File: config.mk
export PLATFORM = asap7
export DESIGN_NAME = sd_dac_seq
export DESIGN_NICKNAME = d
export VERILOG_FILES = /design/src/rtl/sd_dac_seq.sv
export SDC_FILE = /design/constraint.sdc
export NUM_CORES = 1
export LEC_CHECK = 0
export ABC_CLOCK_PERIOD_IN_PS = 740
export BUFFER_PORTS_ARGS = -buffer_cell BUFx2_ASAP7_75t_R
export CORE_ASPECT_RATIO = 1.2
export CORE_MARGIN = 1
export CORE_UTILIZATION = 67
export CORNER = BC
export DETAILED_ROUTE_END_ITERATION = 10
export HOLD_SLACK_MARGIN = 8.0
export PLACE_DENSITY = 0.95
export SETUP_SLACK_MARGIN = 10.0
export SLEW_MARGIN = 20
export SYNTH_ARGS = -nofsm -noshare
export SYNTH_HDL_FRONTEND = slang
export SYNTH_SLANG_ARGS = --single-unit
File: constraint.sdc
# times in ps, capacitances in fF
create_clock -name Clk -period 740 [get_ports Clk]
set_input_delay 148 -clock Clk [delete_from_list [all_inputs] [get_ports Clk]]
set_output_delay 148 -clock Clk [all_outputs]
set_load 1 [all_outputs]
File: src/rtl/sd_dac_seq.sv
// Multi-channel first-order sigma-delta DAC with a programmable level table and per-channel step sequencer.
// Latency: loaddac edge -> step +2 clk (sync); step -> idx/direct_reg +1 -> code +2 -> DACout +3.
// Backpressure: none; every step request is taken. Steps aimed at a channel >= NCH are dropped.
//
// Ports:
//   Clk        system clock
//   resdac     async reset, active-high; clears all state including the loaddac synchroniser
//   loaddac    step request, asynchronous level; its rising edge produces a single step
//   mode       0 = channels play table[idx], 1 = channels play direct_reg (global to all channels)
//   ch_sel     channel targeted by a step, a direct load, and the lvl_idx readback
//   direct_val code captured into direct_reg[ch_sel] on a step while mode = 1
//   tbl_we     table write strobe; tbl_addr >= NLEV is ignored
//   tbl_addr   table write address
//   tbl_wdata  table write data
//   DACout     registered 1-bit density streams, one per channel
//   lvl_idx    current table index of channel ch_sel (0 when ch_sel is out of range)
//   ready      high once SETTLE cycles have passed with no code change on any channel
//   wrap       single-cycle pulse when a channel index wraps from NLEV-1 back to 1
module sd_dac_seq #(
  parameter int DW     = 8,
  parameter int NCH    = 2,
  parameter int CHW    = (NCH > 1) ? $clog2(NCH) : 1,
  parameter int NLEV   = 10,
  parameter int IDXW   = 4,
  parameter int SETTLE = 255
) (
  input  logic            Clk,
  input  logic            resdac,
  input  logic            loaddac,
  input  logic            mode,
  input  logic [CHW-1:0]  ch_sel,
  input  logic [DW-1:0]   direct_val,
  input  logic            tbl_we,
  input  logic [IDXW-1:0] tbl_addr,
  input  logic [DW-1:0]   tbl_wdata,
  output logic [NCH-1:0]  DACout,
  output logic [IDXW-1:0] lvl_idx,
  output logic            ready,
  output logic            wrap
);

  localparam int CW = (SETTLE > 0) ? $clog2(SETTLE + 1) : 1;

  // Power-up table: index 0 parks at 4*NLEV, the sweep entries climb in steps of 4.
  function automatic logic [DW-1:0] tbl_init(input int k);
    return (k == 0) ? DW'(4 * NLEV) : DW'(4 * k + 4);
  endfunction

  logic            ld_s1, ld_s2, ld_s3;
  logic            step;
  logic            ch_ok;
  logic            tbl_ok;
  logic            code_chg;
  logic [CW-1:0]   cnt;

  logic [DW-1:0]   tbl        [NLEV];
  logic [IDXW-1:0] idx        [NCH];
  logic [DW-1:0]   direct_reg [NCH];
  logic [DW-1:0]   code       [NCH];
  logic [DW-1:0]   code_nxt   [NCH];
  logic [DW-1:0]   acc        [NCH];
  logic [DW:0]     sum        [NCH];

  assign step   = ld_s2 & ~ld_s3;
  assign ch_ok  = (32'(ch_sel) < NCH);
  assign tbl_ok = (32'(tbl_addr) < NLEV);
  assign ready  = (cnt == CW'(SETTLE));

  // Two flops bring loaddac into the Clk domain; the third gives the rising-edge detect.
  always_ff @(posedge Clk or posedge resdac) begin
    if (resdac) begin
      ld_s1 <= 1'b0;
      ld_s2 <= 1'b0;
      ld_s3 <= 1'b0;
    end else begin
      ld_s1 <= loaddac;
      ld_s2 <= ld_s1;
      ld_s3 <= ld_s2;
    end
  end

  // Level table. A write landing with a step is seen by the new index on the following refresh.
  always_ff @(posedge Clk or posedge resdac) begin
    if (resdac) begin
      for (int k = 0; k < NLEV; k++) begin
        tbl[k] <= tbl_init(k);
      end
    end else if (tbl_we && tbl_ok) begin
      tbl[tbl_addr] <= tbl_wdata;
    end
  end

  // Step sequencer. Index 0 is only reachable through reset; the sweep cycles 1..NLEV-1.
  always_ff @(posedge Clk or posedge resdac) begin
    if (resdac) begin
      wrap <= 1'b0;
      for (int c = 0; c < NCH; c++) begin
        idx[c]        <= '0;
        direct_reg[c] <= '0;
      end
    end else begin
      wrap <= 1'b0;
      if (step && ch_ok) begin
        if (!mode) begin
          if (idx[ch_sel] == IDXW'(NLEV - 1)) begin
            idx[ch_sel] <= IDXW'(1);
            wrap        <= 1'b1;
          end else begin
            idx[ch_sel] <= idx[ch_sel] + 1'b1;
          end
        end else begin
          direct_reg[ch_sel] <= direct_val;
        end
      end
    end
  end

  always_comb begin
    code_chg = 1'b0;
    for (int c = 0; c < NCH; c++) begin
      code_nxt[c] = mode ? direct_reg[c] : tbl[idx[c]];
      sum[c]      = {1'b0, acc[c]} + {1'b0, code[c]};
      if (code_nxt[c] != code[c]) begin
        code_chg = 1'b1;
      end
    end
  end

  // Code refresh and modulator: the accumulator carry is the output bit, so over any
  // 2^DW cycles of constant code the stream holds exactly `code` ones.
  always_ff @(posedge Clk or posedge resdac) begin
    if (resdac) begin
      DACout <= '0;
      for (int c = 0; c < NCH; c++) begin
        code[c] <= tbl_init(0);
        acc[c]  <= '0;
      end
    end else begin
      for (int c = 0; c < NCH; c++) begin
        code[c]   <= code_nxt[c];
        acc[c]    <= sum[c][DW-1:0];
        DACout[c] <= sum[c][DW];
      end
    end
  end

  // Settle timer restarts on the edge where any code register takes a new value.
  always_ff @(posedge Clk or posedge resdac) begin
    if (resdac) begin
      cnt <= '0;
    end else if (code_chg) begin
      cnt <= '0;
    end else if (cnt != CW'(SETTLE)) begin
      cnt <= cnt + 1'b1;
    end
  end

  always_comb begin
    lvl_idx = '0;
    if (ch_ok) begin
      lvl_idx = idx[ch_sel];
    end
  end

endmodule

File: asap7_excerpts/config.mk
# Some lines of asap7/config.mk
# A value set with ?= is a default, which the design's own settings replace.
export DONT_USE_CELLS          = *x1p*_ASAP7* *xp*_ASAP7*
export DONT_USE_CELLS          += SDF* ICG*
export IO_PLACER_H             ?= M4
export IO_PLACER_V             ?= M5
export PLACE_DENSITY ?= 0.60
export MIN_ROUTING_LAYER       ?= M2
export MIN_CLK_ROUTING_LAYER   ?= M4
export MAX_ROUTING_LAYER       ?= M7
File: asap7_excerpts/tech.lef
# Some lines of asap7/lef/asap7_tech_1x_201209.lef
LAYER M2
  TYPE ROUTING ;
  DIRECTION HORIZONTAL ;
  WIDTH 0.018 ;
  PITCH 0.045 0.036 ;
END M2
LAYER M3
  TYPE ROUTING ;
  DIRECTION VERTICAL ;
  PITCH 0.036 ;
  WIDTH 0.018 ;
END M3
LAYER M4
  TYPE ROUTING ;
  DIRECTION HORIZONTAL ;
  PITCH 0.048 ;
  WIDTH 0.024 ;
END M4
LAYER M5
  TYPE ROUTING ;
  DIRECTION VERTICAL ;
  PITCH 0.048 ;
  WIDTH 0.024 ;
END M5
LAYER M6
  TYPE ROUTING ;
  DIRECTION HORIZONTAL ;
  PITCH 0.064 ;
  WIDTH 0.032 ;
END M6
LAYER M7
  TYPE ROUTING ;
  DIRECTION VERTICAL ;
  PITCH 0.064 ;
  WIDTH 0.032 ;
  TYPE ROUTING ;
  DIRECTION VERTICAL ;
END M7
# Some lines of asap7/lef/asap7sc7p5t_28_R_1x_220121a.lef
SITE asap7sc7p5t
  CLASS CORE ;
  SIZE 0.054 BY 0.270 ;
END asap7sc7p5t
File: asap7_excerpts/setRC.tcl
# Some lines of asap7/setRC.tcl
# Resistance in kohm and capacitance in fF, per um of wire. Final timing uses extracted values instead.
set_layer_rc -layer M2 -resistance 4.62311E-02 -capacitance 1.84542E-01
set_layer_rc -layer M3 -resistance 3.63251E-02 -capacitance 1.53955E-01
set_layer_rc -layer M4 -resistance 2.03083E-02 -capacitance 1.89434E-01
set_layer_rc -layer M5 -resistance 1.93005E-02 -capacitance 1.71593E-01
set_layer_rc -layer M6 -resistance 1.18619E-02 -capacitance 1.76146E-01
set_layer_rc -layer M7 -resistance 1.25311E-02 -capacitance 1.47030E-01
set_wire_rc -signal -resistance 3.23151E-02 -capacitance 1.73323E-01
set_wire_rc -clock -resistance 5.13971E-02 -capacitance 1.44549E-01
File: asap7_excerpts/cells.lib
/* Excerpt of the cell library that the flow read, with its values unchanged. Cells: for some kinds
   of gate, the type with the most total area after synthesis (run 1). It also covers part of the
   worst setup path after layout (run 1). Some of that path's arcs have their delay table, with only
   the index points near the path's slews and loads. Of an arc's conditions, only those that set its
   delay on the path are kept. The other tables are samples, cut to their first index points. All
   files have the units and conditions of the first. Other cells, attributes and tables are omitted.
   */
/* asap7/lib/NLDM/asap7sc7p5t_AO_RVT_FF_nldm_211120.lib.gz */
library (asap7sc7p5t_AO_RVT_FF_nldm_211120) {
  delay_model : table_lookup;
  capacitive_load_unit (1,ff);
  leakage_power_unit : "1pW";
  time_unit : "1ps";
  voltage_unit : "1V";
  nom_temperature : 0;
  nom_voltage : 0.77;
  operating_conditions (PVT_0P77V_0C) {
    process : 1;
    temperature : 0;
    voltage : 0.77;
  }
  lu_table_template (delay_template_7x7_x1) {
    variable_1 : input_net_transition;
    variable_2 : total_output_net_capacitance;
  }
  cell (AO21x1_ASAP7_75t_R) {
    area : 0.08748;
    pin (Y) {
      direction : output;
      function : "(A1 * A2) + (B)";
      max_capacitance : 46.08;
      timing () {
        related_pin : "B";
        timing_sense : positive_unate;
        timing_type : combinational;
        when : "(!A1 * A2)";
        cell_fall (delay_template_7x7_x1) {
          index_1 ("5, 10, 20");
          index_2 ("0.72, 1.44");
          values ( \
            "14.9859, 17.1689", \
            "16.1007, 18.2854", \
            "18.1893, 20.3957" \
          );
        }
      }
    }
    pin (A1) {
      direction : input;
      capacitance : 0.620008;
      rise_capacitance : 0.620008;
      fall_capacitance : 0.611597;
    }
    pin (A2) {
      direction : input;
      capacitance : 0.634173;
      rise_capacitance : 0.634173;
      fall_capacitance : 0.634001;
    }
    pin (B) {
      direction : input;
      capacitance : 0.634463;
      rise_capacitance : 0.626818;
      fall_capacitance : 0.634463;
    }
  }
}
/* asap7/lib/NLDM/asap7sc7p5t_INVBUF_RVT_FF_nldm_220122.lib.gz */
library (asap7sc7p5t_INVBUF_RVT_FF_nldm_211120) {
  lu_table_template (delay_template_7x7_x1) {
    variable_1 : input_net_transition;
    variable_2 : total_output_net_capacitance;
  }
  cell (BUFx2_ASAP7_75t_R) {
    area : 0.0729;
    pin (Y) {
      direction : output;
      function : "A";
      max_capacitance : 92.16;
      timing () {
        related_pin : "A";
        timing_sense : positive_unate;
        timing_type : combinational;
        cell_rise (delay_template_7x7_x1) {
          index_1 ("5, 10, 20");
          index_2 ("1.44, 2.88, 5.76");
          values ( \
            "12.833, 15.1458, 19.2469", \
            "14.375, 16.6819, 20.7855", \
            "17.1077, 19.4002, 23.4934" \
          );
        }
      }
    }
    pin (A) {
      direction : input;
      capacitance : 0.577042;
      rise_capacitance : 0.577042;
      fall_capacitance : 0.576706;
    }
  }
  cell (BUFx3_ASAP7_75t_R) {
    area : 0.08748;
    pin (Y) {
      direction : output;
      function : "A";
      max_capacitance : 92.16;
      timing () {
        related_pin : "A";
        timing_sense : positive_unate;
        timing_type : combinational;
        cell_fall (delay_template_7x7_x1) {
          index_1 ("40, 80, 160");
          index_2 ("23.04, 46.08, 92.16");
          values ( \
            "40.0614, 57.9568, 93.6266", \
            "47.0131, 64.9496, 100.498", \
            "56.6964, 74.5096, 110.114" \
          );
        }
      }
    }
    pin (A) {
      direction : input;
      capacitance : 0.693513;
      rise_capacitance : 0.693366;
      fall_capacitance : 0.693513;
    }
  }
  cell (INVx1_ASAP7_75t_R) {
    area : 0.04374;
    pin (Y) {
      direction : output;
      function : "!A";
      max_capacitance : 46.08;
      timing () {
        related_pin : "A";
        timing_sense : negative_unate;
        timing_type : combinational;
        cell_rise (delay_template_7x7_x1) {
          index_1 ("10, 20, 40");
          index_2 ("0.72, 1.44");
          values ( \
            "6.61307, 8.77241", \
            "8.68634, 11.5546", \
            "11.5826, 15.3862" \
          );
        }
      }
    }
    pin (A) {
      direction : input;
      capacitance : 0.683716;
      rise_capacitance : 0.683678;
      fall_capacitance : 0.683716;
    }
  }
}
/* asap7/lib/NLDM/asap7sc7p5t_OA_RVT_FF_nldm_211120.lib.gz */
library (asap7sc7p5t_OA_RVT_FF_nldm_211120) {
  cell (OA21x2_ASAP7_75t_R) {
    area : 0.10206;
    leakage_power () {
      value : 118.393;
    }
    pin (Y) {
      direction : output;
      function : "(A1 * B) + (A2 * B)";
      max_capacitance : 92.16;
    }
    pin (A1) {
      direction : input;
      capacitance : 0.618357;
      rise_capacitance : 0.61012;
      fall_capacitance : 0.618357;
    }
    pin (A2) {
      direction : input;
      capacitance : 0.64849;
      rise_capacitance : 0.64849;
      fall_capacitance : 0.648421;
    }
    pin (B) {
      direction : input;
      capacitance : 0.636321;
      rise_capacitance : 0.636321;
      fall_capacitance : 0.629252;
    }
  }
}
/* asap7/lib/NLDM/asap7sc7p5t_SIMPLE_RVT_FF_nldm_211120.lib.gz */
library (asap7sc7p5t_SIMPLE_RVT_FF_nldm_250407) {
  lu_table_template (delay_template_7x7) {
    variable_1 : input_net_transition;
    variable_2 : total_output_net_capacitance;
  }
  power_lut_template (power_template_7x7) {
    variable_1 : input_transition_time;
    variable_2 : total_output_net_capacitance;
  }
  cell (AND2x2_ASAP7_75t_R) {
    area : 0.08748;
    pin (Y) {
      direction : output;
      function : "(A * B)";
      max_capacitance : 92.16;
      timing () {
        related_pin : "A";
        timing_sense : positive_unate;
        timing_type : combinational;
        cell_fall (delay_template_7x7) {
          index_1 ("40, 80");
          index_2 ("1.44, 2.88, 5.76");
          values ( \
            "25.0816, 27.4386, 31.3662", \
            "32.54, 35.0937, 39.1746" \
          );
        }
      }
    }
    pin (A) {
      direction : input;
      capacitance : 0.565527;
      rise_capacitance : 0.565527;
      fall_capacitance : 0.554236;
    }
    pin (B) {
      direction : input;
      capacitance : 0.577011;
      rise_capacitance : 0.576139;
      fall_capacitance : 0.577011;
    }
  }
  cell (NAND2x1_ASAP7_75t_R) {
    area : 0.08748;
    cell_leakage_power : 73.0228;
    leakage_power () {
      value : 73.0228;
    }
    pin (Y) {
      direction : output;
      function : "(!A) + (!B)";
      max_capacitance : 46.08;
      internal_power () {
        related_pin : "B";
        rise_power (power_template_7x7) {
          index_1 ("5, 10, 20");
          index_2 ("0.72, 1.44");
          values ( \
            "0.258992, 0.283162", \
            "0.236216, 0.257186", \
            "0.228164, 0.240709" \
          );
        }
      }
    }
    pin (A) {
      direction : input;
      capacitance : 1.07898;
      rise_capacitance : 1.07898;
      fall_capacitance : 1.04531;
    }
    pin (B) {
      direction : input;
      capacitance : 1.08055;
      rise_capacitance : 1.07894;
      fall_capacitance : 1.08055;
    }
  }
}
/* asap7/lib/NLDM/asap7sc7p5t_SEQ_RVT_FF_nldm_220123.lib */
library (asap7sc7p5t_SEQ_RVT_FF_nldm_220123) {
  lu_table_template (delay_template_7x7) {
    variable_1 : input_net_transition;
    variable_2 : total_output_net_capacitance;
  }
  power_lut_template (passive_power_template_7x1) {
    variable_1 : input_transition_time;
  }
  cell (DFFASRHQNx1_ASAP7_75t_R) {
    area : 0.37908;
    leakage_power () {
      value : 190.671;
    }
    pin (QN) {
      direction : output;
      function : "IQN";
      max_capacitance : 46.08;
      timing () {
        related_pin : "CLK";
        timing_sense : non_unate;
        timing_type : rising_edge;
        cell_fall (delay_template_7x7) {
          index_1 ("5, 10, 20");
          index_2 ("23.04, 46.08");
          values ( \
            "99.6584, 153.253", \
            "101.169, 154.744", \
            "103.966, 157.508" \
          );
        }
      }
    }
    pin (CLK) {
      direction : input;
      capacitance : 0.503152;
      rise_capacitance : 0.503152;
      fall_capacitance : 0.502958;
      internal_power () {
        when : "(!D * !RESETN * !SETN * !QN)";
        rise_power (passive_power_template_7x1) {
          index_1 ("5, 10, 20");
          values ( \
            "0.3345, 0.32966, 0.324972" \
          );
        }
      }
    }
    pin (D) {
      direction : input;
      capacitance : 0.623429;
      rise_capacitance : 0.623429;
      fall_capacitance : 0.620511;
    }
    pin (RESETN) {
      direction : input;
      capacitance : 0.802909;
      rise_capacitance : 0.802909;
      fall_capacitance : 0.800303;
    }
    pin (SETN) {
      direction : input;
      capacitance : 1.16446;
      rise_capacitance : 1.16211;
      fall_capacitance : 1.16446;
    }
    ff (IQN,IQNN) {
      clear : "!SETN";
      clocked_on : "CLK";
      next_state : "!D";
      preset : "!RESETN";
    }
  }
}
Cells and area after synthesis (run 1), for the excerpt's cell types
Cells by type: DFFASRHQNx1 (count 150, area 56.862 um2); NAND2x1 (count 122, area 10.673 um2); OA21x2 (count 103, area 10.512 um2); AO21x1 (count 92, area 8.048 um2); AND2x2 (count 75, area 6.561 um2); BUFx2 (count 46, area 3.353 um2); INVx1 (count 57, area 2.493 um2); BUFx3 (count 9, area 0.787 um2); other types (28) (count 260, area 31.843 um2); all cells (count 914, area 131.133 um2).

Slew, load and delay along the final worst setup path (run 1)
With extracted wires. A load is pins plus wire; the timer also models wire resistance, so a delay can differ from the table's value at that load.

Path kind: register -> output. Clock arrival at the launching flip-flop: 64.2 ps.

Arcs: DFFASRHQNx1 (arc CLK->QN, edge in and out rise->fall, wire delay to the input 0.0 ps, slew at the input 12.8 ps, load capacitance 23.63 fF, cell delay 96.3 ps); BUFx3 (arc A->Y, edge in and out fall->fall, wire delay to the input 3.3 ps, slew at the input 138.5 ps, load capacitance 25.62 fF, cell delay 52.1 ps); AND2x2 (arc A->Y, edge in and out fall->fall, wire delay to the input 4.9 ps, slew at the input 54.6 ps, load capacitance 0.71 fF, cell delay 26.6 ps); AO21x1 (arc B->Y, edge in and out fall->fall, wire delay to the input 0.0 ps, slew at the input 7.1 ps, load capacitance 1.38 fF, cell delay 17.4 ps); INVx1 (arc A->Y, edge in and out fall->rise, wire delay to the input 0.1 ps, slew at the input 12.9 ps, load capacitance 1.40 fF, cell delay 9.4 ps); BUFx2 (arc A->Y, edge in and out rise->rise, wire delay to the input 0.1 ps, slew at the input 11.9 ps, load capacitance 1.18 fF, cell delay 14.4 ps).

Data arrival time: 289.0 ps. Required time: 592.0 ps. Setup slack: 303.0 ps.

==> reports/qor.csv, run 1 <==
stage,metric,value,unit
run_status,status,"complete, no violations",
setup_path,CP Depth,5,
drt,total number of vias,8945,
cells_and_area,fin util,0.747,
die,height of the die,17.3,µm
clock_tree,CTS tree,done,
placed_design,dpl hpwl,1790,µm
die,die span in x,14.8,µm
clock_tree,clock-pin transition on the worst setup and hold timing paths,13,ps
clock_tree,Clock Path Buffers,2,
setup_path,Critical Path End,lvl_idx[0],
setup_path,R2R Path End,cnt[4],
synth,mean post-synth cell area,0.143,µm²
pwr,pwr dens,10800,mW/mm²
flow_run,MaxCap Viol Count,0,
setup_path,crit start category,register,
die,Die ar.,256,µm²
die,num rows,56,
clock_tree,PostCTS Resize Cnt,0,
global_route,total routing usage reported by global routing,0.128,
cells_and_area,most frequent cells in the layout,"150 x DFFASRHQNx1, 150 x TIEHIx1, 122 x NAND2x1, 103 x OA21x2, 92 x AO21x1",
sta,Final Cycle Share,0.591,
placed_design,IO Port Bufs,33,
synth,count of cell types in the netlist,36,
sta,Worst-Margin Slew,166,ps
clock_tree,worst skew pair latency,66,ps
sta,TNS Setup,0,ps
setup_path,reg2reg path depth,9,
clock_tree,clock buffer count from CTS,17,
sta,endpoints failing hold,0,
cells_and_area,Largest Register,tbl,
synth,number of synthesis warnings,1,
cells_and_area,FILL cells,889,
cells_and_area,final net count,1086,
global_route,first-pass GRT wire length,4160,µm
pwr,Peak supply drop,0.00270,V
setup_path,crit path kind,reg2out,
drt,Residual DRC,0,
setup_path,CP endpoint kind,primary output,
drt,Initial DRC Count,264,
cells_and_area,Register Area,56.9,µm²
clock_tree,CTS root buf,BUFx4,
global_route,vias in the first global route,8161,
placed_design,Placer Congestion,0.597,
setup_path,CP Cell Sequence,BUFx3 > AND2x2 > AO21x1 > INVx1 > BUFx2,
die,area of the core,193,µm²
synth,Seq cells post-synth,150,
die,IO Pins,34,
setup_path,CP arrival,289,ps
cells_and_area,share of cells above drive strength 1,0.306,
sta,Slew HR,0.482,
setup_path,Top delay family on crit path,flip-flops,
setup_path,CP startpoint,idx[0],
sta,Final Max Slew Viols,0,
drt,DR vias/cell,7.59,
sta,Max Freq,2290,MHz
synth,Async SR Flop Fraction,1.00,
pwr,LEAKAGE,74.3,nW
setup_path,Worst EP required,592,ps
setup_path,CP Buf/Inv Count,3,
drt,wire per inst,2.19,µm
drt,iteration count of the initial detailed-routing pass,4,
clock_tree,CTS sink cnt,150,
synth,sequential area share after synthesis,0.434,
setup_path,largest fanout on the critical path,29,
drt,Post-DRT Antenna Nets,0,
clock_tree,Post-CTS Hold Buffers,0,
cells_and_area,ant diodes,0,
worst_hold_path,Hold Path Class,reg2reg,
cells_and_area,area of the multi-input gates,65.9,µm²
sta,RSZ-0062 raised after global routing,false,
clock_tree,H-tree Lvls,4,
global_route,global route total overflow,0,
clock_tree,Setup Buffers After CTS,0,
setup_path,CP max stage cell,DFFASRHQNx1,
sta,Max Clock Skew,6.20,ps
sta,crit path time final,437,ps
synth,Mapped Area,131,µm²
drt,overall routed net length,2590,µm
setup_path,"setup slack, reg-to-reg",355,ps
synth,main flop type after synthesis,DFFASRHQNx1,
cells_and_area,max FFs per register,80,
setup_path,reg2reg start,idx[4],
sta,setup violators final,0,
synth,Gate Count Post-Synth,914,
cells_and_area,"Area growth, synth to finish",9.79,%
global_route,largest net degree at the start of global routing,89,
die,Initial Util,0.681,
setup_path,crit-path max cell delay,96,ps
-- synthesized netlist by cell type (12+ instances only) --
cell / instances / share of area
XOR2x2: 12 / 0.015
AND2x2: 75 / 0.050
NAND2x1: 122 / 0.081
AND4x1: 19 / 0.015
NOR2x1: 37 / 0.025
OR2x2: 13 / 0.0087
AOI21x1: 18 / 0.016
AND3x1: 15 / 0.010
OA21x2: 103 / 0.080
XNOR2x2: 12 / 0.015
MAJx2: 16 / 0.016
AO21x1: 92 / 0.061
OA211x2: 17 / 0.015
OR3x1: 15 / 0.010
AO22x1: 16 / 0.016
AO221x1: 16 / 0.018
DFFASRHQNx1: 150 / 0.43
BUFx2: 46 / 0.026
INVx1: 57 / 0.019
-- through the flow --
| step | hold slack [ps] | total power, W | worst slack (ps) | instance area [µm²] | cells |
|---|---|---|---|---|---|
| 6_report | 32.1 | 0.00156 | 303 | 144 | 1179 |
| 4_1_cts | 31.8 | 0.00155 | 307 | 144 | 1179 |
| 3_3_place_gp | 31.2 | 0.00123 | 270 | 138 | 1147 |
| 3_5_place_dp | 31.4 | 0.00125 | 267 | 138 | 1147 |
| 5_1_grt | 33.6 | 0.00160 | 293 | 144 | 1179 |
| 2_1_floorplan | 30.8 | 0.00120 | 178 | 138 | 1063 |
-- kinds of logic after synthesis --
logic type / count (synthesis) / synth area share
AOI/OAI and AO/OA: 265 / 0.211
xor gates and xnor gates: 31 / 0.0387
adders and majority gates: 22 / 0.0254
buffers and inverters: 123 / 0.0633
DFF: 150 / 0.434
other: 1 / 0.000334
and+or+nand+nor: 322 / 0.228
-- metal layers --
layer  vias up  track usage  wire length (µm)
M2        4949        0.296               793
M5           0       0.0243                40
M3         735        0.277              1420
M7           -            0                 0
M4          54       0.0307               331
M6           0            0                 0
M1        3207            -                 -
-- area by class of cell --
| class | count | area share |
|---|---|---|
| inverter | 59 | 0.0185 |
| sequential | 150 | 0.395 |
| tap | 112 | 0.0227 |
| clock inverter | 10 | 0.0111 |
| tie | 150 | 0.0456 |
| multi-input combinational | 640 | 0.458 |
| timing repair buffer | 36 | 0.0189 |
| clock buffer | 22 | 0.0303 |
-- report_power, final --
group	switching (W)	internal (W)
combinational	0.000331	0.000393
sequential	0.000117	0.000413
clock	0.000133	0.000174
total	0.000582	0.000979
-- worst min-delay path by stage --
stage,from,end,slack (ps),depth (start not counted)
5_1_grt,ld_s1,ld_s2,34,1
6_report,ld_s1,ld_s2,32,1
4_1_cts,ld_s1,ld_s2,32,1
3_3_place_gp,ld_s1,ld_s2,31,1
2_1_floorplan,ld_s1,ld_s2,31,1
3_5_place_dp,ld_s1,ld_s2,31,1
Power figures use the tool's default switching activity.
==> run 2, diff against run 1 <==
--- a/config.mk
+++ b/config.mk
@@ -5,15 +5,16 @@
 export SDC_FILE = /design/constraint.sdc
 export NUM_CORES = 1
 export LEC_CHECK = 0
-export ABC_CLOCK_PERIOD_IN_PS = 740
+export ABC_AREA = 1
+export ABC_CLOCK_PERIOD_IN_PS = 450
 export BUFFER_PORTS_ARGS = -buffer_cell BUFx2_ASAP7_75t_R
 export CORE_ASPECT_RATIO = 1.2
 export CORE_MARGIN = 1
-export CORE_UTILIZATION = 67
+export CORE_UTILIZATION = 63
 export CORNER = BC
 export DETAILED_ROUTE_END_ITERATION = 10
 export HOLD_SLACK_MARGIN = 8.0
-export PLACE_DENSITY = 0.95
+export PLACE_DENSITY = 0.94
 export SETUP_SLACK_MARGIN = 10.0
 export SLEW_MARGIN = 20
 export SYNTH_ARGS = -nofsm -noshare
==> constraint.sdc (replaced) <==
# times in ps, capacitances in fF
create_clock -name Clk -period 450 [get_ports Clk]
set_input_delay 90 -clock Clk [delete_from_list [all_inputs] [get_ports Clk]]
set_output_delay 90 -clock Clk [all_outputs]
set_load 1 [all_outputs]
==> run 2 against run 1 <==
  * Clock skew down 1.6 ps
  * Critical path type unchanged
  * Largest power group unchanged
  * Non-clock buffer count up 8
  * Setup slack worse by 210 ps
==> reports/qor.csv, run 2 <==
stage,metric,value,unit,change
clock_tree,Setup Buffers After CTS,0,,unchanged
cells_and_area,"commonest non-fill, non-tap cell in the layout",INVx1,,
placed_design,Placer Congestion,0.600,,was 0.597
sta,TNS Setup,0,ps,unchanged
pwr,clock network fraction of total power,0.166,,was 0.197
cells_and_area,design area,164,µm²,was 144 µm²
cells_and_area,area of the multi-input gates,79.8,µm²,was 65.9 µm²
clock_tree,CTS sink cnt,150,,unchanged
cells_and_area,post-route insts no fill,1461,,was 1179
synth,cell taking the most area after synthesis,DFFASRHQNx1,,unchanged
synth,sequential area share after synthesis,0.373,,was 0.434
setup_path,Worst EP required,360,ps,was 592 ps
global_route,global route total overflow,0,,unchanged
sta,fin worst setup slack,90.5,ps,was 303 ps
sta,Max Clock Skew,4.59,ps,was 6.20 ps
placed_design,placed insts,1429,,was 1147
sta,Slew HR,0.372,,was 0.482
die,IO Pins,34,,unchanged
synth,Async SR Flop Fraction,1.00,,unchanged
global_route,vias in the first global route,9424,,was 8161
die,num rows,62,,was 56
drt,total number of vias,10400,,was 8945
setup_path,Top delay family on crit path,buffers and inverters,,was flip-flops
placed_design,dpl hpwl,2330,µm,was 1790 µm
clock_tree,Post-CTS Hold Buffers,0,,unchanged
synth,Gate Count Post-Synth,1183,,was 914
synth,largest cells by area after synthesis,"DFFASRHQNx1 37%, NOR2x1 8.8%, NAND2x1 8.6%, OAI21x1 7.7%, AOI21x1 6.0%",,"was DFFASRHQNx1 43%, NAND2x1 8.1%, OA21x2 8.0%, AO21x1 6.1%, AND2x2 5.0%"
setup_path,CP Cell Sequence,BUFx3 > INVx1 > NAND2x1 > OA21x2 > INVx1 > BUFx2,,was BUFx3 > AND2x2 > AO21x1 > INVx1 > BUFx2
cells_and_area,most frequent cells in the layout,"167 x INVx1, 154 x NOR2x1, 150 x DFFASRHQNx1, 150 x TIEHIx1, 150 x NAND2x1",,"was 150 x DFFASRHQNx1, 150 x TIEHIx1, 122 x NAND2x1, 103 x OA21x2, 92 x AO21x1"
drt,M4 wire length,381,µm,was 331 µm
setup_path,CP startpoint,idx[2],,was idx[0]
drt,DR WL M3,1710,µm,was 1420 µm
die,area of the core,237,µm²,was 193 µm²
synth,most common cell in the synthesized netlist,INVx1,,was DFFASRHQNx1
global_route,total routing usage reported by global routing,0.125,,was 0.128
synth,most common library cells after synthesis,"168 x INVx1, 154 x NOR2x1, 150 x DFFASRHQNx1, 150 x NAND2x1, 100 x OAI21x1",,"was 150 x DFFASRHQNx1, 122 x NAND2x1, 103 x OA21x2"
setup_path,CP Buf/Inv Count,4,,was 3
pwr,internal power,0.00156,W,was 0.000979 W
drt,Residual DRC,0,,unchanged
drt,overall routed net length,3130,µm,was 2590 µm
run_status,status,"complete, no violations",,unchanged
die,Initial Util,0.643,,was 0.681
placed_design,pre-CTS setup slack,127,ps,was 267 ps
pwr,sw power,0.00128,W,was 0.000582 W
placed_design,Post-DP Area,159,µm²,was 138 µm²
cells_and_area,Register Area,56.9,µm²,unchanged
pwr,LEAKAGE,80.8,nW,was 74.3 nW
clock_tree,CTS root buf,BUFx4,,unchanged
setup_path,reg2reg start,idx[3],,was idx[4]
setup_path,CP arrival,270,ps,was 289 ps
clock_tree,H-tree Lvls,4,,unchanged
pwr,switch share,0.450,,was 0.373
die,die span in x,16.2,µm,was 14.8 µm
die,height of the die,19.0,µm,was 17.3 µm
cells_and_area,ant diodes,0,,unchanged
clock_tree,PostCTS Resize Cnt,0,,unchanged
global_route,largest net degree at the start of global routing,54,,was 89
pwr,Reg power frac,0.295,,was 0.339
synth,number of synthesis warnings,1,,unchanged
sta,Final Max Slew Viols,0,,unchanged
pwr,Peak supply drop,0.00697,V,was 0.00270 V
pwr,pwr dens,17300,mW/mm²,was 10800 mW/mm²
cells_and_area,FILL cells,1120,,was 889
setup_path,"setup slack, reg-to-reg",127,ps,was 355 ps
sta,WHS,25.1,ps,was 32.1 ps
placed_design,IO Port Bufs,33,,unchanged
setup_path,crit-path max cell delay,63,ps,was 96 ps
clock_tree,CTS tree,done,,unchanged
drt,wire per inst,2.14,µm,was 2.19 µm
cells_and_area,max FFs per register,80,,unchanged
sta,Final Cycle Share,0.799,,
setup_path,"most used cell, CP",INVx1,,
setup_path,CP max stage cell,INVx1,,was DFFASRHQNx1
clock_tree,clock-pin transition on the worst setup and hold timing paths,13,ps,about the same
drt,Initial DRC Count,269,,was 264
worst_hold_path,Hold Path Class,in2reg,,was reg2reg
sta,RSZ-0062 raised after global routing,false,,unchanged
sta,Worst-Margin Slew,201,ps,was 166 ps
cells_and_area,Largest Register,tbl,,unchanged
setup_path,Critical Path End,lvl_idx[2],,was lvl_idx[0]
sta,setup violators final,0,,unchanged
setup_path,crit path kind,reg2out,,unchanged
synth,Seq cells post-synth,150,,unchanged
synth,Yosys top cell area share,0.373,,was 0.434
drt,Post-DRT Antenna Nets,0,,unchanged
setup_path,reg2reg path depth,11,,was 9
clock_tree,worst skew pair latency,65,ps,was 66 ps
global_route,first-pass GRT wire length,4900,µm,was 4160 µm
synth,count of cell types in the netlist,40,,was 36
setup_path,CP endpoint kind,primary output,,unchanged
cells_and_area,"Area growth, synth to finish",7.67,%,was 9.79%
clock_tree,clock buffer count from CTS,17,,unchanged
cells_and_area,share of cells above drive strength 1,0.151,,was 0.306
die,Die ar.,308,µm²,was 256 µm²
setup_path,R2R Path End,cnt[0],,was cnt[4]
setup_path,largest fanout on the critical path,15,,was 29
drt,DR vias/cell,7.14,,was 7.59
drt,iteration count of the initial detailed-routing pass,4,,unchanged
flow_run,MaxCap Viol Count,0,,unchanged
setup_path,CP Depth,6,,was 5
setup_path,crit start category,register,,unchanged
sta,endpoints failing hold,0,,unchanged
sta,crit path time final,360,ps,
cells_and_area,final net count,1356,,was 1086
synth,Mapped Area,152,µm²,was 131 µm²
sta,Max Freq,2780,MHz,
clock_tree,Clock Path Buffers,2,,unchanged
synth,mean post-synth cell area,0.129,µm²,was 0.143 µm²
pwr,Comb power frac,0.539,,was 0.464
synth,main flop type after synthesis,DFFASRHQNx1,,unchanged
drt,DRT M2 WL,972,µm,was 793 µm
[run 2: cell types whose count changed in the layout (fill, tap and decap cells not counted), moves of 16 or more]
| cell | delta |
|---|---|
| AOI21x1 | +61 |
| OAI21x1 | +99 |
| NOR2x1 | +117 |
| AND3x1 | +20 |
| INVx1 | +111 |
| OA21x2 | -57 |
| NAND3x1 | +24 |
| AND2x2 | -39 |
| NAND2x1 | +28 |
| OA211x2 | -16 |
| MAJx2 | -16 |
| AND4x1 | -16 |
[run 2: worst reg2reg max path, delay by kind of cell, from the launching register on]
| kind | cells | stage delay [ps] |
|---|---|---|
| simple gates | 6 | 129 |
| flops | 1 | 91 |
| compound gates | 3 | 51 |
| buf+inv | 2 | 45 |
[run 2: per-layer routing]
layer | vias up | part of all wire | track usage
M5 | 0 | 0.021 | 0.0260
M4 | 65 | 0.12 | 0.0266
M6 | 0 | 0 | 0
M1 | 3845 | - | -
M2 | 5738 | 0.31 | 0.279
M3 | 781 | 0.55 | 0.277
M7 | - | 0 | 0
[run 2: cells by family (layout without fill, tap and decap cells)]
logic type,count (synthesis),in the layout,share of synthesized area
AND/OR/NAND/NOR,416,416,0.256
other,1,150,0.000287
flip-flops,150,150,0.373
AO/OA/AOI/OAI,334,334,0.234
buffers and inverters,252,257,0.103
XOR/XNOR,24,24,0.0254
adder cells (fa/ha/maj),6,6,0.00804
[run 2: how the worst min path moves through the flow]
stage,from,endpoint,slack (ps),cells past startpoint
4_1_cts,loaddac,ld_s1,21,1
3_5_place_dp,ld_s1,ld_s2,32,1
5_1_grt,loaddac,ld_s1,22,1
2_1_floorplan,ld_s1,ld_s2,31,1
6_report,loaddac,ld_s1,25,1
3_3_place_gp,ld_s1,ld_s2,31,1
[run 2: cell type report]
type	instances	share of cell area
Timing Repair Buffer	44	0.0212
Tap cell	124	0.0220
Sequential cell	150	0.347
Tie cell	150	0.0400
Clock buffer	20	0.0231
Inverter	181	0.0523
Multi-Input combinational cell	780	0.486
Clock inverter	12	0.00818
[run 2: metrics by stage]
stage                     total power, W   util
after floorplan                  0.00223      -
after global placement           0.00232  0.671
after detailed placement         0.00235  0.671
after CTS                        0.00282  0.692
after global routing             0.00291  0.692
final                            0.00283  0.692
[run 2: power by group through the flow]
stage	clock network, W	registers, W	logic (W)
floorplan	0	0.000809	0.00142
global placement	0	0.000841	0.00148
detailed placement	0	0.000843	0.00151
CTS	0.000472	0.000835	0.00151
global route	0.000487	0.000845	0.00158
finish	0.000471	0.000837	0.00153
==> run 3, diff against run 2 <==
--- a/config.mk
+++ b/config.mk
@@ -6,15 +6,15 @@
 export NUM_CORES = 1
 export LEC_CHECK = 0
 export ABC_AREA = 1
-export ABC_CLOCK_PERIOD_IN_PS = 450
+export ABC_CLOCK_PERIOD_IN_PS = 317
 export BUFFER_PORTS_ARGS = -buffer_cell BUFx2_ASAP7_75t_R
 export CORE_ASPECT_RATIO = 1.2
 export CORE_MARGIN = 1
-export CORE_UTILIZATION = 63
+export CORE_UTILIZATION = 57
 export CORNER = BC
 export DETAILED_ROUTE_END_ITERATION = 10
 export HOLD_SLACK_MARGIN = 8.0
-export PLACE_DENSITY = 0.94
+export PLACE_DENSITY = 0.9
 export SETUP_SLACK_MARGIN = 10.0
 export SLEW_MARGIN = 20
 export SYNTH_ARGS = -nofsm -noshare
==> constraint.sdc (replaced) <==
# times in ps, capacitances in fF
create_clock -name Clk -period 317 [get_ports Clk]
set_input_delay 63.4 -clock Clk [delete_from_list [all_inputs] [get_ports Clk]]
set_output_delay 63.4 -clock Clk [all_outputs]
set_load 1 [all_outputs]
==> run 3 against run 2 <==
  * Register-to-register slack worse by 92 ps
  * Via count up 0.48%
  * Hold slack worse by 11 ps
  * Critical endpoint is now lvl_idx[0]
  * Non-clock buffer count up 14
  * Setup slack worse by 70 ps
  * Utilization down 6.7 points
==> reports/qor.csv, run 3 (synthesis results as in run 2) <==
stage,metric,value,unit,change
run_status,status,"complete, no violations",,unchanged
clock_tree,CTS tree,done,,unchanged
placed_design,dpl hpwl,2400,µm,was 2330 µm
sta,Worst-Margin Slew,143,ps,was 201 ps
setup_path,CP max stage cell,DFFASRHQNx1,,was INVx1
clock_tree,Clock Path Buffers,2,,unchanged
die,Die ar.,337,µm²,was 308 µm²
drt,iteration count of the initial detailed-routing pass,4,,unchanged
clock_tree,CTS root buf,BUFx4,,unchanged
sta,endpoints failing hold,0,,unchanged
sta,TNS Setup,0,ps,unchanged
global_route,vias in the first global route,9384,,was 9424
sta,Slew HR,0.552,,was 0.372
cells_and_area,final net count,1370,,was 1356
die,die span in x,16.9,µm,was 16.2 µm
global_route,M2 usage,0.264,,was 0.279
die,area of the core,265,µm²,was 237 µm²
clock_tree,clock-pin transition on the worst setup and hold timing paths,12,ps,was 13 ps
placed_design,placed insts,1448,,was 1429
sta,Max Freq,3380,MHz,
clock_tree,H-tree Lvls,4,,unchanged
cells_and_area,max FFs per register,80,,unchanged
setup_path,Top delay family on crit path,buffers and inverters,,unchanged
drt,Initial DRC Count,240,,was 269
cells_and_area,"commonest non-fill, non-tap cell in the layout",INVx1,,unchanged
cells_and_area,design area,165,µm²,was 164 µm²
pwr,LEAKAGE,82.2,nW,was 80.8 nW
drt,wire per inst,2.12,µm,was 2.14 µm
clock_tree,CTS sink cnt,150,,unchanged
die,height of the die,19.9,µm,was 19.0 µm
setup_path,crit-path max cell delay,66,ps,was 63 ps
setup_path,crit start category,register,,unchanged
setup_path,CP endpoint kind,primary output,,unchanged
drt,Residual DRC,0,,unchanged
setup_path,CP Cell Sequence,BUFx3 > AO21x1 > INVx1 > BUFx2,,was BUFx3 > INVx1 > NAND2x1 > OA21x2 > INVx1 > BUFx2
sta,Final Max Slew Viols,0,,unchanged
clock_tree,worst skew pair latency,65,ps,about the same
setup_path,CP Depth,4,,was 6
global_route,global route total overflow,0,,unchanged
clock_tree,clock buffer count from CTS,17,,unchanged
cells_and_area,FILL cells,1332,,was 1120
cells_and_area,"Area growth, synth to finish",8.61,%,was 7.67%
sta,WHS,13.8,ps,was 25.1 ps
setup_path,Worst EP required,254,ps,was 360 ps
cells_and_area,ant diodes,0,,unchanged
global_route,M3 GRT Util,0.254,,was 0.277
placed_design,Post-DP Area,160,µm²,was 159 µm²
global_route,total routing usage reported by global routing,0.118,,was 0.125
cells_and_area,Largest Register,tbl,,unchanged
pwr,Peak supply drop,0.00742,V,was 0.00697 V
placed_design,Placer Congestion,0.617,,was 0.600
sta,Max Clock Skew,5.26,ps,was 4.59 ps
drt,total number of vias,10500,,was 10400
sta,setup violators final,0,,unchanged
setup_path,CP arrival,233,ps,was 270 ps
global_route,first-pass GRT wire length,4970,µm,was 4900 µm
setup_path,CP Buf/Inv Count,3,,was 4
drt,Post-DRT Antenna Nets,0,,unchanged
global_route,largest net degree at the start of global routing,43,,was 54
sta,RSZ-0062 raised after global routing,false,,unchanged
cells_and_area,most frequent cells in the layout,"167 x INVx1, 154 x NOR2x1, 150 x DFFASRHQNx1, 150 x TIEHIx1, 150 x NAND2x1",,unchanged
setup_path,reg2reg path depth,12,,was 11
die,Initial Util,0.576,,was 0.643
setup_path,crit path kind,reg2out,,unchanged
sta,crit path time final,296,ps,
pwr,pwr dens,24200,mW/mm²,was 17300 mW/mm²
cells_and_area,share of cells above drive strength 1,0.159,,was 0.151
setup_path,largest fanout on the critical path,20,,was 15
worst_hold_path,Hold Path Class,in2async,,was in2reg
global_route,GRT busiest layer,M2,,unchanged
die,num rows,66,,was 62
sta,Final Cycle Share,0.934,,
clock_tree,PostCTS Resize Cnt,0,,unchanged
flow_run,MaxCap Viol Count,0,,unchanged
drt,DR vias/cell,7.07,,was 7.14
placed_design,pre-CTS setup slack,42.9,ps,was 127 ps
sta,fin worst setup slack,20.9,ps,was 90.5 ps
drt,overall routed net length,3140,µm,was 3130 µm
placed_design,IO Port Bufs,33,,unchanged
global_route,M4 usage,0.0207,,was 0.0266
die,IO Pins,34,,unchanged
cells_and_area,post-route insts no fill,1482,,was 1461
==> run 3: path summary, 6_finish.rpt <==
kind | start | end | slack [ps]
hold / removal | resdac | direct_reg[7] | 14
min in group Clk | direct_val[4] | direct_reg[4] | 14
hold reg to reg | ld_s1 | ld_s2 | 31
setup / recovery | idx[4] | lvl_idx[0] | 21
max in group asynchronous | resdac | code[3] | 220
setup reg to reg | idx[4] | cnt[3] | 35
==> run 3: layout make-up <==
cell class / count / area (µm²) / share of cell area
Sequential cell: 150 / 56.9 / 0.344
Tie cell: 150 / 6.56 / 0.0397
Clock buffer: 21 / 3.92 / 0.0237
Inverter: 181 / 8.57 / 0.0518
Multi-Input combinational cell: 780 / 79.8 / 0.482
Tap cell: 132 / 3.85 / 0.0233
Timing Repair Buffer: 58 / 5.03 / 0.0304
Clock inverter: 10 / 0.860 / 0.00520
==> run 3: what timing repair did <==
item | 4_1_cts | 5_1_grt
hold buffers | 1 | 1
endpoints found under the hold margin | 1 | 1
setup endpoints to repair | 0 | 1
setup buffers | 0 | 1
==> run 3: power breakdown <==
group | internal [W] | switching (W)
Sequential | 0.000942 | 0.000250
Combinational | 0.000916 | 0.00124
Clock | 0.000360 | 0.000298
==> run 3: routing by layer <==
| metal | wire (µm) | share of wire |
|---|---|---|
| M7 | 0 | 0 |
| M6 | 0 | 0 |
| M5 | 112 | 0.036 |
| M4 | 343 | 0.11 |
| M3 | 1680 | 0.53 |
| M2 | 1010 | 0.32 |
==> run 3: through the flow <==
| step | power (W) | utilization |
|---|---|---|
| final | 0.00401 | 0.625 |
| after floorplan | 0.00317 | - |
| after detailed placement | 0.00334 | 0.606 |
| after global placement | 0.00330 | 0.606 |
| after global routing | 0.00413 | 0.625 |
| after CTS | 0.00399 | 0.625 |
